Note: the PDK is modified. The flow below ran on IHP SG13G2 with a modified .lib file, in which the cells' delays, pin capacitances and power were randomly rescaled. The results are therefore not those of the original IHP SG13G2. The other PDK files (.lef, .gds, wire RC) are unchanged.

`config.mk`:
```
export PLATFORM = ihp-sg13g2
export DESIGN_NAME = instr_encoder_loader
export DESIGN_NICKNAME = d
export VERILOG_FILES = /design/src/rtl/instr_encoder_loader.sv
export SDC_FILE = /design/constraint.sdc
export NUM_CORES = 1
export LEC_CHECK = 0
export CORE_UTILIZATION = 55
export CTS_CLUSTER_DIAMETER = 30
export DETAILED_ROUTE_END_ITERATION = 10
export DONT_BUFFER_PORTS = 1
export HOLD_SLACK_MARGIN = 0.12
export LIB_FILES = /design/modified/sg13g2_stdcell_typ_1p20V_25C.lib
export PLACE_DENSITY = 0.73
export SYNTH_ARGS = -nofsm -noshare
export SYNTH_HDL_FRONTEND = slang
export SYNTH_SLANG_ARGS = --single-unit
```
`constraint.sdc`:
```
create_clock -name clk_i -period 1.2 [get_ports clk_i]
set_input_delay 0.24 -clock clk_i [delete_from_list [all_inputs] [get_ports clk_i]]
set_output_delay 0.24 -clock clk_i [all_outputs]
set_load 0.005 [all_outputs]
```
`src/rtl/instr_encoder_loader.sv`:
```
// instr_encoder_loader
//
// Sequential RV32I instruction encoder and program loader. It accepts
// field-level requests over a valid/ready handshake and packs each one into a
// 32-bit instruction word. It then writes the words to consecutive
// instruction-memory addresses starting at 0.
//
// Optional feature macro: ENCODER_RANGE_CHECK_EN
//   When defined, an immediate outside its field range drops the request
//   (err set, no write). When undefined, low-order bits are taken as-is.
//
// Ports
//   clk_i, rst_i        clock, synchronous active-high reset
//   start_i             begin a load (honoured only in IDLE)
//   in_valid_i/ready_o  request handshake
//   in_kind_i           0=lw 1=sw 2=R 3=beq 4=I 5=jal (6,7 unsupported)
//   in_funct3_i         funct3 for R and I kinds
//   in_funct7b5_i       funct7 bit 5 for R and I shifts
//   in_rd/rs1/rs2_i     register fields
//   in_imm_i            signed immediate (byte offset for beq/jal)
//   in_last_i           final word of the program
//   imem_wren_o         instruction-memory write strobe
//   imem_addr_o         word address
//   imem_wdata_o        encoded instruction
//   busy_o, done_o      not-idle flag, one-cycle completion pulse
//   full_o, err_o       sticky: load ended at DEPTH-1 / a request was dropped
//   count_o             words written in the current load
//
// state | meaning
// IDLE  | waiting for start
// LOAD  | in_ready high, waiting for a request
// WRITE | writing the encoded word at addr
// DONE  | one-cycle completion pulse
module instr_encoder_loader #(
    parameter int DEPTH  = 64,
    parameter int ADDR_W = $clog2(DEPTH)
) (
    input  logic              clk_i,
    input  logic              rst_i,
    input  logic              start_i,
    input  logic              in_valid_i,
    output logic              in_ready_o,
    input  logic [2:0]        in_kind_i,
    input  logic [2:0]        in_funct3_i,
    input  logic              in_funct7b5_i,
    input  logic [4:0]        in_rd_i,
    input  logic [4:0]        in_rs1_i,
    input  logic [4:0]        in_rs2_i,
    input  logic [20:0]       in_imm_i,
    input  logic              in_last_i,
    output logic              imem_wren_o,
    output logic [ADDR_W-1:0] imem_addr_o,
    output logic [31:0]       imem_wdata_o,
    output logic              busy_o,
    output logic              done_o,
    output logic              full_o,
    output logic              err_o,
    output logic [ADDR_W:0]   count_o
);

    typedef enum logic [1:0] {IDLE, LOAD, WRITE, DONE} state_t;

    localparam logic [ADDR_W-1:0] ADDR_MAX = ADDR_W'(DEPTH - 1);

    state_t            state_q, state_d;
    logic [ADDR_W-1:0] addr_q, addr_d;
    logic [ADDR_W:0]   count_q, count_d;
    logic [31:0]       wdata_q, wdata_d;
    logic              last_q, last_d;
    logic              full_q, full_d;
    logic              err_q, err_d;

    logic [31:0] enc;
    logic        kind_ok;
    logic        range_ok;
    logic        is_shift;

    // I-type slli/srli/srai carry funct7 in the upper immediate bits.
    assign is_shift = (in_kind_i == 3'd4) &&
                      ((in_funct3_i == 3'b001) || (in_funct3_i == 3'b101));

    always_comb begin
        enc     = '0;
        kind_ok = 1'b1;
        case (in_kind_i)
            3'd0: enc = {in_imm_i[11:0], in_rs1_i, 3'b010, in_rd_i, 7'b0000011};
            3'd1: enc = {in_imm_i[11:5], in_rs2_i, in_rs1_i, 3'b010,
                         in_imm_i[4:0], 7'b0100011};
            3'd2: enc = {1'b0, in_funct7b5_i, 5'b00000, in_rs2_i, in_rs1_i,
                         in_funct3_i, in_rd_i, 7'b0110011};
            3'd3: enc = {in_imm_i[12], in_imm_i[10:5], in_rs2_i, in_rs1_i, 3'b000,
                         in_imm_i[4:1], in_imm_i[11], 7'b1100011};
            3'd4: begin
                if (is_shift) begin
                    enc = {1'b0, in_funct7b5_i, 5'b00000, in_imm_i[4:0], in_rs1_i,
                           in_funct3_i, in_rd_i, 7'b0010011};
                end else begin
                    enc = {in_imm_i[11:0], in_rs1_i, in_funct3_i, in_rd_i, 7'b0010011};
                end
            end
            3'd5: enc = {in_imm_i[20], in_imm_i[10:1], in_imm_i[11], in_imm_i[19:12],
                         in_rd_i, 7'b1101111};
            default: kind_ok = 1'b0;
        endcase
    end

`ifdef ENCODER_RANGE_CHECK_EN
    logic signed [20:0] imm_s;
    assign imm_s = $signed(in_imm_i);

    always_comb begin
        range_ok = 1'b1;
        case (in_kind_i)
            3'd0, 3'd1: range_ok = (imm_s >= -21'sd2048) && (imm_s <= 21'sd2047);
            3'd3: range_ok = (imm_s >= -21'sd4096) && (imm_s <= 21'sd4094) && !in_imm_i[0];
            3'd4: begin
                if (is_shift) begin
                    range_ok = (in_imm_i[20:5] == '0);
                end else begin
                    range_ok = (imm_s >= -21'sd2048) && (imm_s <= 21'sd2047);
                end
            end
            // The 21-bit field already spans the jal range; only parity matters.
            3'd5: range_ok = !in_imm_i[0];
            default: range_ok = 1'b1;
        endcase
    end
`else
    assign range_ok = 1'b1;
`endif

    always_comb begin
        state_d = state_q;
        addr_d  = addr_q;
        count_d = count_q;
        wdata_d = wdata_q;
        last_d  = last_q;
        full_d  = full_q;
        err_d   = err_q;
        case (state_q)
            IDLE: begin
                if (start_i) begin
                    state_d = LOAD;
                    addr_d  = '0;
                    count_d = '0;
                    full_d  = 1'b0;
                    err_d   = 1'b0;
                end
            end
            LOAD: begin
                if (in_valid_i) begin
                    if (kind_ok && range_ok) begin
                        wdata_d = enc;
                        last_d  = in_last_i;
                        state_d = WRITE;
                    end else begin
                        // Dropped request: handshake completes, nothing is written.
                        err_d = 1'b1;
                        if (in_last_i) begin
                            state_d = DONE;
                        end
                    end
                end
            end
            WRITE: begin
                count_d = count_q + (ADDR_W + 1)'(1);
                if (addr_q == ADDR_MAX) begin
                    full_d  = 1'b1;
                    state_d = DONE;
                end else begin
                    addr_d  = addr_q + ADDR_W'(1);
                    state_d = last_q ? DONE : LOAD;
                end
            end
            DONE: state_d = IDLE;
            default: state_d = IDLE;
        endcase
    end

    always_ff @(posedge clk_i) begin
        if (rst_i) begin
            state_q <= IDLE;
            addr_q  <= '0;
            count_q <= '0;
            wdata_q <= '0;
            last_q  <= 1'b0;
            full_q  <= 1'b0;
            err_q   <= 1'b0;
        end else begin
            state_q <= state_d;
            addr_q  <= addr_d;
            count_q <= count_d;
            wdata_q <= wdata_d;
            last_q  <= last_d;
            full_q  <= full_d;
            err_q   <= err_d;
        end
    end

    // Reset gates the strobe so a write pending in WRITE never reaches memory.
    assign imem_wren_o  = (state_q == WRITE) && !rst_i;
    assign imem_addr_o  = addr_q;
    assign imem_wdata_o = wdata_q;
    assign in_ready_o   = (state_q == LOAD);
    assign busy_o       = (state_q != IDLE);
    assign done_o       = (state_q == DONE);
    assign full_o       = full_q;
    assign err_o        = err_q;
    assign count_o      = count_q;

endmodule

```
`ihp-sg13g2_excerpts/config.mk`:
```
# Excerpt of ihp-sg13g2/config.mk
# A value set with ?= is a default, which the design's own settings replace.
export DONT_USE_CELLS += \
sg13g2_lgcp_1 \
sg13g2_sighold \
sg13g2_slgcp_1 \
sg13g2_dfrbp_2
export MIN_ROUTING_LAYER    ?= Metal2
export MAX_ROUTING_LAYER    ?= Metal5
```
`ihp-sg13g2_excerpts/tech.lef`:
```
# Excerpt of ihp-sg13g2/lef/sg13g2_tech.lef
LAYER Metal1
  TYPE ROUTING ;
  DIRECTION HORIZONTAL ;
  PITCH 0.42 ;
  WIDTH 0.16 ;
END Metal1
LAYER Metal2
  TYPE ROUTING ;
  DIRECTION VERTICAL ;
  PITCH 0.48 ;
  WIDTH 0.20 ;
END Metal2
LAYER Metal3
  TYPE ROUTING ;
  DIRECTION HORIZONTAL ;
  PITCH 0.42 ;
  WIDTH 0.20 ;
END Metal3
LAYER Metal4
  TYPE ROUTING ;
  DIRECTION VERTICAL ;
  PITCH 0.48 ;
  WIDTH 0.20 ;
END Metal4
LAYER Metal5
  TYPE ROUTING ;
  DIRECTION HORIZONTAL ;
  PITCH 0.42 ;
  WIDTH 0.20 ;
END Metal5
# Excerpt of ihp-sg13g2/lef/sg13g2_stdcell.lef
SITE CoreSite
  CLASS CORE ;
  SIZE 0.48 BY 3.78 ;
END CoreSite
```
`ihp-sg13g2_excerpts/setRC.tcl`:
```
# Excerpt of ihp-sg13g2/setRC.tcl
# kohm/um and pF/um, for estimates until the routed wires are extracted.
set_layer_rc -layer Metal2 -resistance 2.53519E-03 -capacitance 1.69121E-04
set_layer_rc -layer Metal3 -resistance 1.54329E-03 -capacitance 1.82832E-04
set_layer_rc -layer Metal4 -resistance 6.31424E-04 -capacitance 1.66454E-04
set_layer_rc -layer Metal5 -resistance 6.84051E-04 -capacitance 8.57431E-05
set_wire_rc -signal -resistance 2.07259E-03 -capacitance 1.73072E-04
set_wire_rc -clock -resistance 2.48603E-03 -capacitance 1.44812E-04
```
`ihp-sg13g2_excerpts/modified/cells.lib`:
```
/* modified .lib: these are not the original PDK's values */
/* An excerpt, not the whole library; the values are the modified ones that the flow read. Cells:
   for some kinds of gate, the type with the most instances after synthesis. Some cells of the worst
   setup path after layout are included. Some of that path's arcs have their delay table, with only
   the index points near the path's slews and loads. Further tables are examples, with their first
   few index points only. Other cells, attributes and tables are omitted. */
/* /design/modified/sg13g2_stdcell_typ_1p20V_25C.lib (modified) */
library (sg13g2_stdcell_typ_1p20V_25C) {
  delay_model : table_lookup;
  capacitive_load_unit (1,pf);
  leakage_power_unit : "1pW";
  time_unit : "1ns";
  voltage_unit : "1V";
  input_threshold_pct_fall : 50;
  input_threshold_pct_rise : 50;
  nom_voltage : 1.2;
  output_threshold_pct_fall : 50;
  output_threshold_pct_rise : 50;
  slew_lower_threshold_pct_fall : 20;
  slew_lower_threshold_pct_rise : 20;
  slew_upper_threshold_pct_fall : 80;
  slew_upper_threshold_pct_rise : 80;
  power_lut_template (POWER_7x7ds1) {
    variable_1 : input_transition_time;
    variable_2 : total_output_net_capacitance;
  }
  lu_table_template (TIMING_DELAY_7x7ds1) {
    variable_1 : input_net_transition;
    variable_2 : total_output_net_capacitance;
  }
  power_lut_template (passive_POWER_7x1ds1) {
    variable_1 : input_transition_time;
  }
  cell (sg13g2_a21oi_1) {
    area : 9.072;
    cell_leakage_power : 222.085;
    pin (Y) {
      direction : "output";
      function : "!((A1*A2)+B1)";
      max_capacitance : 0.3;
      timing () {
        related_pin : "A1";
        timing_sense : negative_unate;
        timing_type : combinational;
        cell_fall (TIMING_DELAY_7x7ds1) {
          index_1 ("0.0186, 0.0966");
          index_2 ("0.001, 0.0234");
          values ( \
            "0.0308, 0.104736", \
            "0.0535334, 0.137504" \
          );
        }
      }
      internal_power () {
        related_pin : "B1";
        rise_power (POWER_7x7ds1) {
          index_1 ("0.0186, 0.0966");
          index_2 ("0.001, 0.0234");
          values ( \
            "0.00440956, 0.00528936", \
            "0.00429268, 0.00480002" \
          );
        }
      }
    }
    pin (A1) {
      direction : "input";
      capacitance : 0.00210974;
      rise_capacitance : 0.00209014;
      fall_capacitance : 0.00212934;
    }
    pin (A2) {
      direction : "input";
      capacitance : 0.00213464;
      rise_capacitance : 0.00216707;
      fall_capacitance : 0.00210221;
    }
    pin (B1) {
      direction : "input";
      capacitance : 0.0020148;
      rise_capacitance : 0.00206416;
      fall_capacitance : 0.00196545;
    }
  }
  cell (sg13g2_and2_1) {
    area : 9.072;
    cell_leakage_power : 258.707;
    pin (X) {
      direction : "output";
      function : "(A*B)";
      max_capacitance : 0.3;
      timing () {
        related_pin : "A";
        timing_sense : positive_unate;
        timing_type : combinational;
        cell_rise (TIMING_DELAY_7x7ds1) {
          index_1 ("0.0186, 0.0966, 0.174");
          index_2 ("0.001, 0.0234, 0.039");
          values ( \
            "0.0901646, 0.183712, 0.243148", \
            "0.133943, 0.228813, 0.288146", \
            "0.162671, 0.258665, 0.318305" \
          );
        }
      }
    }
    pin (A) {
      direction : "input";
      capacitance : 0.00241543;
      rise_capacitance : 0.00241715;
      fall_capacitance : 0.0024137;
    }
    pin (B) {
      direction : "input";
      capacitance : 0.00240931;
      rise_capacitance : 0.00246002;
      fall_capacitance : 0.0023586;
    }
  }
  cell (sg13g2_buf_1) {
    area : 7.2576;
    cell_leakage_power : 161.063;
    pin (X) {
      direction : "output";
      function : "A";
      max_capacitance : 0.3;
    }
    pin (A) {
      direction : "input";
      capacitance : 0.00201442;
      rise_capacitance : 0.00204053;
      fall_capacitance : 0.0019883;
    }
  }
  cell (sg13g2_buf_4) {
    area : 14.5152;
    pin (X) {
      direction : "output";
      function : "A";
      max_capacitance : 1.2;
      timing () {
        related_pin : "A";
        timing_sense : positive_unate;
        timing_type : combinational;
        cell_fall (TIMING_DELAY_7x7ds1) {
          index_1 ("0.0186, 0.0966, 0.174");
          index_2 ("0.001, 0.0936");
          values ( \
            "0.0643179, 0.130445", \
            "0.10284, 0.170007", \
            "0.128261, 0.197576" \
          );
        }
      }
    }
    pin (A) {
      direction : "input";
      capacitance : 0.00329491;
      rise_capacitance : 0.00343469;
      fall_capacitance : 0.00315515;
    }
  }
  cell (sg13g2_buf_8) {
    area : 23.5872;
    pin (X) {
      direction : "output";
      function : "A";
      max_capacitance : 2.4;
      timing () {
        related_pin : "A";
        timing_sense : positive_unate;
        timing_type : combinational;
        cell_fall (TIMING_DELAY_7x7ds1) {
          index_1 ("0.0186, 0.0966, 0.174");
          index_2 ("0.001, 0.1872");
          values ( \
            "0.064932, 0.132442", \
            "0.103204, 0.17196", \
            "0.128685, 0.19967" \
          );
        }
      }
    }
    pin (A) {
      direction : "input";
      capacitance : 0.00762354;
      rise_capacitance : 0.00775088;
      fall_capacitance : 0.00749622;
    }
  }
  cell (sg13g2_dfrbpq_1) {
    area : 48.9888;
    cell_leakage_power : 1092.5;
    pin (Q) {
      direction : "output";
      function : "IQ";
      max_capacitance : 0.3;
    }
    pin (CLK) {
      direction : "input";
      capacitance : 0.00218805;
      rise_capacitance : 0.00234579;
      fall_capacitance : 0.00200402;
      internal_power () {
        rise_power (passive_POWER_7x1ds1) {
          index_1 ("0.0186, 0.0966, 0.174");
          values ( \
            "0.0210994, 0.0203616, 0.020412" \
          );
        }
      }
    }
    pin (D) {
      direction : "input";
      capacitance : 0.0011215;
      rise_capacitance : 0.00111353;
      fall_capacitance : 0.00112948;
    }
    pin (RESET_B) {
      direction : "input";
      capacitance : 0.00401846;
      rise_capacitance : 0.00402631;
      fall_capacitance : 0.00401192;
    }
    ff (IQ,IQN) {
      clear : "RESET_B'";
      clocked_on : "CLK";
      next_state : "D";
    }
  }
  cell (sg13g2_dfrbpq_2) {
    area : 50.8032;
    pin (Q) {
      direction : "output";
      function : "IQ";
      max_capacitance : 0.6;
      timing () {
        related_pin : "CLK";
        timing_sense : non_unate;
        timing_type : rising_edge;
        cell_rise (TIMING_DELAY_7x7ds1) {
          index_1 ("0.0186, 0.0966");
          index_2 ("0.001, 0.0468, 0.078");
          values ( \
            "0.217723, 0.311019, 0.367645", \
            "0.266536, 0.359821, 0.416404" \
          );
        }
      }
    }
    pin (CLK) {
      direction : "input";
      capacitance : 0.00219546;
      rise_capacitance : 0.00235347;
      fall_capacitance : 0.00201111;
    }
    pin (D) {
      direction : "input";
      capacitance : 0.00112439;
      rise_capacitance : 0.00111653;
      fall_capacitance : 0.00113226;
    }
    pin (RESET_B) {
      direction : "input";
      capacitance : 0.00405327;
      rise_capacitance : 0.00406145;
      fall_capacitance : 0.00404645;
    }
    ff (IQ,IQN) {
      clear : "RESET_B'";
      clocked_on : "CLK";
      next_state : "D";
    }
  }
  cell (sg13g2_inv_1) {
    area : 5.4432;
    cell_leakage_power : 100.175;
    pin (Y) {
      direction : "output";
      function : "!(A)";
      max_capacitance : 0.3;
      timing () {
        related_pin : "A";
        timing_sense : negative_unate;
        timing_type : combinational;
        cell_rise (TIMING_DELAY_7x7ds1) {
          index_1 ("0.0186, 0.0966");
          index_2 ("0.001, 0.0234");
          values ( \
            "0.0156292, 0.0645216", \
            "0.0302734, 0.096808" \
          );
        }
      }
    }
    pin (A) {
      direction : "input";
      capacitance : 0.00243733;
      rise_capacitance : 0.00248132;
      fall_capacitance : 0.00239335;
    }
  }
  cell (sg13g2_mux2_1) {
    area : 18.144;
    cell_leakage_power : 290.68;
    pin (X) {
      direction : "output";
      function : "(!S*A0)+(S*A1)";
      max_capacitance : 0.3;
      timing () {
        related_pin : "A0";
        timing_sense : positive_unate;
        timing_type : combinational;
        cell_rise (TIMING_DELAY_7x7ds1) {
          index_1 ("0.0186, 0.0966");
          index_2 ("0.001, 0.0234, 0.039");
          values ( \
            "0.0948702, 0.179673, 0.232977", \
            "0.137516, 0.222718, 0.276138" \
          );
        }
      }
    }
    pin (A0) {
      direction : "input";
      capacitance : 0.00180736;
      rise_capacitance : 0.00183496;
      fall_capacitance : 0.00177975;
    }
    pin (A1) {
      direction : "input";
      capacitance : 0.001875;
      rise_capacitance : 0.00190249;
      fall_capacitance : 0.00184751;
    }
    pin (S) {
      direction : "input";
      capacitance : 0.0032827;
      rise_capacitance : 0.00331278;
      fall_capacitance : 0.00325262;
    }
  }
  cell (sg13g2_nand3_1) {
    area : 9.072;
    cell_leakage_power : 129.905;
    pin (Y) {
      direction : "output";
      function : "!(A*B*C)";
      max_capacitance : 0.3;
      internal_power () {
        related_pin : "C";
        rise_power (POWER_7x7ds1) {
          index_1 ("0.0186, 0.0966");
          index_2 ("0.001, 0.0234, 0.039");
          values ( \
            "0.00372539, 0.00374427, 0.00368152", \
            "0.00338909, 0.00357526, 0.00356608" \
          );
        }
      }
    }
    pin (A) {
      direction : "input";
      capacitance : 0.00239021;
      rise_capacitance : 0.00242006;
      fall_capacitance : 0.00236035;
    }
    pin (B) {
      direction : "input";
      capacitance : 0.00249788;
      rise_capacitance : 0.00258538;
      fall_capacitance : 0.00241038;
    }
    pin (C) {
      direction : "input";
      capacitance : 0.00247271;
      rise_capacitance : 0.00257321;
      fall_capacitance : 0.00237221;
    }
  }
  cell (sg13g2_nand3b_1) {
    area : 12.7008;
    pin (Y) {
      direction : "output";
      function : "!(!A_N*B*C)";
      max_capacitance : 0.3;
      timing () {
        related_pin : "C";
        timing_sense : negative_unate;
        timing_type : combinational;
        cell_fall (TIMING_DELAY_7x7ds1) {
          index_1 ("0.0186, 0.0966");
          index_2 ("0.001, 0.0234");
          values ( \
            "0.0837262, 0.272872", \
            "0.118458, 0.315462" \
          );
        }
      }
    }
    pin (A_N) {
      direction : "input";
      capacitance : 0.00184472;
      rise_capacitance : 0.00186959;
      fall_capacitance : 0.00181985;
    }
    pin (B) {
      direction : "input";
      capacitance : 0.00246766;
      rise_capacitance : 0.0025554;
      fall_capacitance : 0.00237993;
    }
    pin (C) {
      direction : "input";
      capacitance : 0.00248157;
      rise_capacitance : 0.00258225;
      fall_capacitance : 0.00238088;
    }
  }
  cell (sg13g2_nor2_1) {
    area : 7.2576;
    cell_leakage_power : 144.287;
    pin (Y) {
      direction : "output";
      function : "!(A+B)";
      max_capacitance : 0.3;
      timing () {
        related_pin : "A";
        timing_sense : negative_unate;
        timing_type : combinational;
        cell_rise (TIMING_DELAY_7x7ds1) {
          index_1 ("0.0186, 0.0966, 0.174");
          index_2 ("0.001, 0.0234");
          values ( \
            "0.0478206, 0.197125", \
            "0.0747961, 0.232606", \
            "0.0894535, 0.263563" \
          );
        }
      }
    }
    pin (A) {
      direction : "input";
      capacitance : 0.00255417;
      rise_capacitance : 0.00253023;
      fall_capacitance : 0.00257811;
    }
    pin (B) {
      direction : "input";
      capacitance : 0.00245201;
      rise_capacitance : 0.00251393;
      fall_capacitance : 0.00239009;
    }
  }
  cell (sg13g2_o21ai_1) {
    area : 9.072;
    cell_leakage_power : 138.038;
    pin (Y) {
      direction : "output";
      function : "!((A1+A2)*B1)";
      max_capacitance : 0.3;
      timing () {
        related_pin : "A1";
        timing_sense : negative_unate;
        timing_type : combinational;
        cell_rise (TIMING_DELAY_7x7ds1) {
          index_1 ("0.0186, 0.0966");
          index_2 ("0.001, 0.0234");
          values ( \
            "0.062831, 0.210209", \
            "0.0896274, 0.24067" \
          );
        }
      }
    }
    pin (A1) {
      direction : "input";
      capacitance : 0.00232637;
      rise_capacitance : 0.00239028;
      fall_capacitance : 0.00226245;
    }
    pin (A2) {
      direction : "input";
      capacitance : 0.00230501;
      rise_capacitance : 0.002434;
      fall_capacitance : 0.00217603;
    }
    pin (B1) {
      direction : "input";
      capacitance : 0.00221464;
      rise_capacitance : 0.00227674;
      fall_capacitance : 0.00215255;
    }
  }
  cell (sg13g2_or2_1) {
    area : 9.072;
    cell_leakage_power : 261.961;
    pin (X) {
      direction : "output";
      function : "(A+B)";
      max_capacitance : 0.3;
      timing () {
        related_pin : "A";
        timing_sense : positive_unate;
        timing_type : combinational;
        cell_fall (TIMING_DELAY_7x7ds1) {
          index_1 ("0.0186, 0.0966, 0.174");
          index_2 ("0.001, 0.0234");
          values ( \
            "0.127038, 0.215605", \
            "0.167261, 0.256954", \
            "0.195355, 0.287355" \
          );
        }
      }
    }
    pin (A) {
      direction : "input";
      capacitance : 0.00239469;
      rise_capacitance : 0.00238552;
      fall_capacitance : 0.00240384;
    }
    pin (B) {
      direction : "input";
      capacitance : 0.00222821;
      rise_capacitance : 0.00227849;
      fall_capacitance : 0.00217791;
    }
  }
  cell (sg13g2_tiehi) {
    area : 7.2576;
    cell_leakage_power : 126.584;
    pin (L_HI) {
      direction : "output";
      function : "1";
    }
  }
  cell (sg13g2_xnor2_1) {
    area : 14.5152;
    cell_leakage_power : 418.749;
    pin (Y) {
      direction : "output";
      function : "!(A^B)";
      max_capacitance : 0.3;
      timing () {
        related_pin : "A";
        timing_sense : non_unate;
        timing_type : combinational;
        cell_rise (TIMING_DELAY_7x7ds1) {
          index_1 ("0.0186, 0.0966");
          index_2 ("0.001, 0.0234, 0.039");
          values ( \
            "0.0522203, 0.178958, 0.265293", \
            "0.0786603, 0.20984, 0.296524" \
          );
        }
      }
    }
    pin (A) {
      direction : "input";
      capacitance : 0.00399147;
      rise_capacitance : 0.00401504;
      fall_capacitance : 0.00396791;
    }
    pin (B) {
      direction : "input";
      capacitance : 0.0036127;
      rise_capacitance : 0.00362782;
      fall_capacitance : 0.00359758;
    }
  }
}
```
Results with the modified .lib:
Yosys cells after proc, flatten, opt, wreduce, memory -nomap -nowiden
Cells that the tools add are included.
- register bits after elaboration: 50
- bits of input ports: 48
- output and inout bits: 51
- word-level logic and storage cells: 63
- add/subtract/negate cells: 2
- equal/unequal tests: 17
- mux-type cells: 21
- reductions and logical operators: 16
- operator list (cell ; number):
    32-bit one-hot mux with 6 select lines ; 1
    32-bit two-way mux ; 1
    7-bit one-hot mux with 2 select lines ; 1
    2-bit two-way mux ; 6
    6-bit two-way mux ; 2
    6-bit one-hot mux with 2 select lines ; 1
    3-bit AND reduction ; 4
    2-bit inequality test, second input constant ; 5
    3-bit equality test, second input constant ; 3
    2-bit one-hot mux with 4 select lines ; 1
    7-bit by 1-bit adder with 7-bit output, second input constant ; 1
    7-bit two-way mux ; 1
    6-bit by 1-bit adder with 6-bit output, second input constant ; 1
    3-bit by 1-bit equality test with 1-bit output, second input constant ; 2
    3-bit by 2-bit equality test with 1-bit output, second input constant ; 2
    6-bit equality test, second input constant ; 1
    2-bit nonzero test ; 3
    6-bit OR reduction ; 1
    1-bit two-way mux ; 5
    2-bit equality test, second input constant ; 2
    1-bit one-hot mux with 2 select lines ; 2
    4-bit AND reduction ; 1
    3-bit zero test ; 1
    3-bit by 1-bit inequality test with 1-bit output, second input constant ; 1
    6 further kinds ; 7

Longest topological paths before layout
- depth after elaboration: 6
- gate-level depth with buffers: 7
- mapped depth without buffers: 4

Worst setup path before layout
Ideal clock, no wire load.
- path kind: register to register
- from: register state_q[0]
- to: register wdata_q[31] (netlist: imem_wdata_o[31])
- library setup time: 159 ps
- arrival: 960 ps
- data required time: 1041 ps
- path slack: 82 ps
- cell stages (with the launch flop): 8
- buffers on the path: 3
- clock period less this slack: 1118 ps
- path through: dfrbpq_1 nand3b_1 buf_4 or2_1 buf_2 buf_2 a221oi_1 o21ai_1
- cells in the longest elaborated chain, start to end: 2
- RTL lines (what ; RTL line ; text):
    from (decl) ; 65 ; state_t state_q, state_d;
    from (signal assigned) ; 190 ; state_q <= state_d;
    2-bit by 1-bit equality test with 1-bit output ; 140 ; case (state_q)
    3-bit AND reduction (no source line) ; - ;
    to (signal assigned) ; 193 ; wdata_q <= wdata_d;
    to (decl) ; 68 ; logic [31:0] wdata_q, wdata_d;
Every way passes these cells.
A chain may end at the register's enable or synchronous reset.

Worst setup path after layout
- from: register state_q[0]
- to: register wdata_q[25] (netlist: imem_wdata_o[25])
Same word-level chain as after synthesis.

The excerpt's cells in the synthesized netlist
- instances and area (cell ; number ; area (um^2)):
    dfrbpq_1 ; 48 ; 2351.5
    nand3_1 ; 31 ; 281.2
    nor2_1 ; 29 ; 210.5
    a21oi_1 ; 25 ; 226.8
    o21ai_1 ; 21 ; 190.5
    buf_1 ; 16 ; 116.1
    inv_1 ; 14 ; 76.2
    mux2_1 ; 6 ; 108.9
    or2_1 ; 6 ; 54.4
    xnor2_1 ; 4 ; 58.1
    nand3b_1 ; 4 ; 50.8
    and2_1 ; 3 ; 27.2
    buf_4 ; 2 ; 29.0
    tiehi ; 1 ; 7.3
    other types (13) ; 84 ; 832.7
    all cells ; 294 ; 4621.1

Slew, load and delay along the final worst setup path
With extracted wires. A load is pins plus wire; the timer also models wire resistance, so a delay can differ from the table's value at that load.
- path kind: register to register
- launch clock arrival: 0.2249 ns
- arc by arc (cell ; pins ; transitions ; wire delay to the input (ns) ; slew at the input (ns) ; load capacitance (pF) ; arc delay (ns)):
    dfrbpq_2 ; CLK to Q ; rise to rise ; 0.0000 ; 0.0410 ; 0.0121 ; 0.2543
    nand3b_1 ; C to Y ; rise to fall ; 0.0000 ; 0.0499 ; 0.0051 ; 0.1330
    buf_4 ; A to X ; fall to fall ; 0.0000 ; 0.0958 ; 0.0324 ; 0.1249
    or2_1 ; A to X ; fall to fall ; 0.0006 ; 0.0412 ; 0.0106 ; 0.1769
    buf_2 ; A to X ; fall to fall ; 0.0001 ; 0.0672 ; 0.0122 ; 0.1019
    buf_8 ; A to X ; fall to fall ; 0.0002 ; 0.0332 ; 0.0354 ; 0.0846
    buf_16 ; A to X ; fall to fall ; 0.0002 ; 0.0292 ; 0.0428 ; 0.0777
    nand2_2 ; B to Y ; fall to rise ; 0.0006 ; 0.0246 ; 0.0026 ; 0.0401
    a21oi_1 ; A1 to Y ; rise to fall ; 0.0000 ; 0.0375 ; 0.0043 ; 0.0476
- arrival: 1.2677 ns
- data required time: 1.2801 ns
- path slack: 0.0124 ns

Results with the modified .lib:
==> results.py <==
metrics = {
    "status": {
        "outcome": "finished clean",
    },
    "timing": {
        "period_needed_ns": 1.188,
        "setup_viol": 0,
        "maxSlewHeadroom_pct": 86.47,
        "finClkSkew_ns": 0.005608,
        "drv_fanout": 0,
        "rsz0062_at_grt": "true",
        "drv_slew": 0,
        "post-route-period-util_pct": 98.97,
        "finalHoldViolCount": 0,
        "fmax_mhz": 842.0,
        "worst_pin_slew_ns": 0.3392,
        "whs_ns": 0.06310,
    },
    "route": {
        "wire_per_inst_um": 26.65,
        "drtAntennaViolNets": 0,
        "routed-via-count": 2250,
        "drc": 0,
        "drt-initial-drc-count": 143,
        "detail_route.first_pass.iterations": 4,
        "viasPerCell": 6.000,
        "finalWirelength_um": 9992,
    },
    "clock_tree": {
        "cts.root.buffer_cell": "buf_4",
        "cts_buffers": 9,
        "cts_max_level": 3,
        "clkLatencyLatePin_ns": 0.23,
        "clockBufferDepth": 2,
        "cts_tree": "built",
        "cts.clk_slew.worst_paths_ns": 0.05,
        "cts_sinks": 48,
    },
    "final_layout": {
        "final_common_cell": "tiehi",
        "diodes": 0,
        "fillers": 390,
        "finish.net_count": 425,
        "final_util_pct": 69.27,
        "drive_gt1_share_pct": 10.93,
        "layout_common_cells": "tiehi (48), dfrbpq_1 (47), nand3_1 (31)",
        "area_growth_pct": 18.85,
    },
    "setup_path": {
        "cpLargestDelayFamily": "buffers and inverters",
        "crit_path_top_delay_cell": "dfrbpq_2",
        "rrSetupSlack_ns": 0.01,
        "cp-end-kind": "register",
        "cp_max_fo": 7,
        "critPathRequiredTime_ns": 1.28,
        "startpoint_type": "register",
        "crit_chain": "nand3b_1 -> buf_4 -> or2_1 -> buf_2 -> buf_8 -> buf_16 -> nand2_2 -> a21oi_1",
        "reg2reg_from": "state_q[0]$_SDFFE_PP0P_",
        "slowest_delay_ns": 0.25,
        "critical_path_buf_inv_count": 4,
        "r2r_cells": 8,
        "worstPathArrival_ns": 1.27,
        "crit_type": "register to register",
        "rr_endpoint": "imem_wdata_o[25]$_SDFFE_PP0P_",
    },
    "pwr": {
        "intPower_mw": 4.907,
        "p_clk_share_pct": 15.0,
        "vdd_drop_max_mv": 7.910,
        "powerDensity_mw_per_mm2": 970.6,
        "power_frac_comb_pct": 5.0,
        "switching_share_pct": 7.948,
        "seq_power_share_pct": 79.9,
        "p_sw_mw": 0.4237,
        "leakagePower_nw": 360.7,
    },
    "placement": {
        "io_buffers": 0,
        "gp_congestion": 0.5248,
        "place_hpwl_um": 7895,
    },
    "floorplan": {
        "dieHeight_um": 126.7,
        "core_mm2": 0.007929,
        "tap_cells": 0,
        "start_util_pct": 58.28,
        "num_rows": 23,
        "die-area_mm2": 0.01604,
        "ios": 99,
        "die_x_um": 126.7,
    },
    "grt": {
        "antenna_found_initial": 0,
        "grt_pass1_vias": 2214,
        "overflow": 0,
        "grt_usage_pct": 8.713,
        "grt_pass1_wl_um": 15160,
        "grt_start_max_net_pins": 35,
    },
    "synthesis": {
        "syn_area_mm2": 0.004621,
        "synth_cell_types": 27,
        "synth_seq_area_share_pct": 50.89,
        "ys_ff_latch": 48,
        "yosys_warnings": 1,
        "syn_area_per_cell_um2": 15.72,
        "synth_cells": 294,
    },
    "hold_path": {
        "hold_depth": 1,
        "whs_endpoint": "imem_wdata_o[3]$_SDFFE_PP0P_",
        "worstHoldStart": "rst_i",
        "min_path_type": "input pin to register",
    },
    "flow_run": {
        "drv_cap": 0,
    },
}
[timing repair]
item,CTS,global route
setup buffers,0,7
setup endpoints to repair,4,30
hold buffers,2,1
gates resized for setup,3,23
hold endpoints to repair,31,30
pin swaps,1,8
[through the flow]
| stage | setup WS [ns] | total power, mW | TNS [ns] | cell area (um^2) | std cells |
|---|---|---|---|---|---|
| floorplan | 0.08190 | 4.478 | 0 | 4962 | 341 |
| global placement | 0.02356 | 4.524 | 0 | 5104 | 356 |
| detailed placement | -0.008231 | 4.529 | -0.008231 | 5104 | 356 |
| CTS | 0.005809 | 5.310 | 0 | 5274 | 367 |
| global route | -0.05159 | 5.439 | -0.3655 | 5492 | 375 |
| finish | 0.01239 | 5.331 | 0 | 5492 | 375 |
[worst max-delay path by stage]
| stage | startpoint | endpoint | depth (start not counted) |
|---|---|---|---|
| floorplan | state_q[0]$_SDFFE_PP0P_ | imem_wdata_o[31]$_SDFFE_PP0P_ | 7 |
| global placement | state_q[0]$_SDFFE_PP0P_ | imem_wdata_o[24]$_SDFFE_PP0P_ | 7 |
| detailed placement | state_q[0]$_SDFFE_PP0P_ | imem_wdata_o[17]$_SDFFE_PP0P_ | 6 |
| CTS | state_q[0]$_SDFFE_PP0P_ | imem_wdata_o[24]$_SDFFE_PP0P_ | 7 |
| global route | state_q[1]$_SDFFE_PP0P_ | imem_wren_o | 4 |
| finish | state_q[0]$_SDFFE_PP0P_ | imem_wdata_o[25]$_SDFFE_PP0P_ | 8 |
[power groups by stage]
stage,clock network (mW),registers (mW),logic [mW]
after floorplan,0,4.30,0.175
after global placement,0,4.31,0.212
after detailed placement,0,4.31,0.216
after CTS,0.826,4.26,0.224
after global routing,0.889,4.26,0.293
final,0.802,4.26,0.269
[synth_stat cells]
cell type / number / area, um^2
nand4_1: 1 / 10.89
nand3_1: 31 / 281.2
tiehi: 1 / 7.258
nand2_1: 25 / 181.4
dfrbpq_1: 48 / 2351
inv_1: 14 / 76.20
nor2_2: 1 / 10.89
a21oi_1: 25 / 226.8
nor3_2: 1 / 16.33
o21ai_1: 21 / 190.5
buf_2: 3 / 27.22
nor2b_1: 9 / 81.65
a221oi_1: 12 / 174.2
xnor2_1: 4 / 58.06
nor4_2: 1 / 21.77
and2_1: 3 / 27.22
nor4_1: 7 / 76.20
buf_4: 2 / 29.03
a21o_1: 2 / 25.40
nand3b_1: 4 / 50.80
buf_1: 16 / 116.1
nor3_1: 15 / 136.1
or2_1: 6 / 54.43
nor2_1: 29 / 210.5
nand2b_1: 3 / 27.22
a22oi_1: 4 / 43.39
mux2_1: 6 / 108.9
[kinds of logic after synthesis]
group,Yosys count,share of synthesized area (%)
simple gates,136,25.68
flops,48,50.89
other cells,1,0.1571
mux,6,2.356
compound gates,64,14.29
xor+xnor,4,1.256
buf+inv,35,5.379
[routing by layer]
| layer | share of wire [%] | wire length, um | GRT usage [%] |
|---|---|---|---|
| Metal3 | 43 | 4281 | 13.08 |
| Metal5 | 0 | 0 | 0 |
| Metal2 | 55 | 5509 | 22.97 |
| Metal4 | 2.0 | 201 | 0 |
[worst register-to-register path, stage delays in order, from the launching register on]
cell,delay (ns)
dfrbpq_2,0.25
nand3b_1,0.13
buf_4,0.12
or2_1,0.18
buf_2,0.10
buf_8,0.08
buf_16,0.08
nand2_2,0.04
a21oi_1,0.05
[flip-flops by register name (all words and copies together), names as in the netlist]
name	count
imem_wdata_o	30
count_o	7
full_o	1
state_q	2
last_q	1
err_o	1
imem_addr_o	6
[area by class of cell]
class | instances | area (um^2) | area share (%)
Timing Repair Buffer | 46 | 515.3 | 9.382
Tie cell | 48 | 348.4 | 6.343
Clock buffer | 9 | 130.6 | 2.379
Multi-Input combinational cell | 210 | 2068 | 37.66
Inverter | 14 | 76.20 | 1.388
Sequential cell | 48 | 2353 | 42.85
Note: power is estimated with default switching activity, not from simulation.
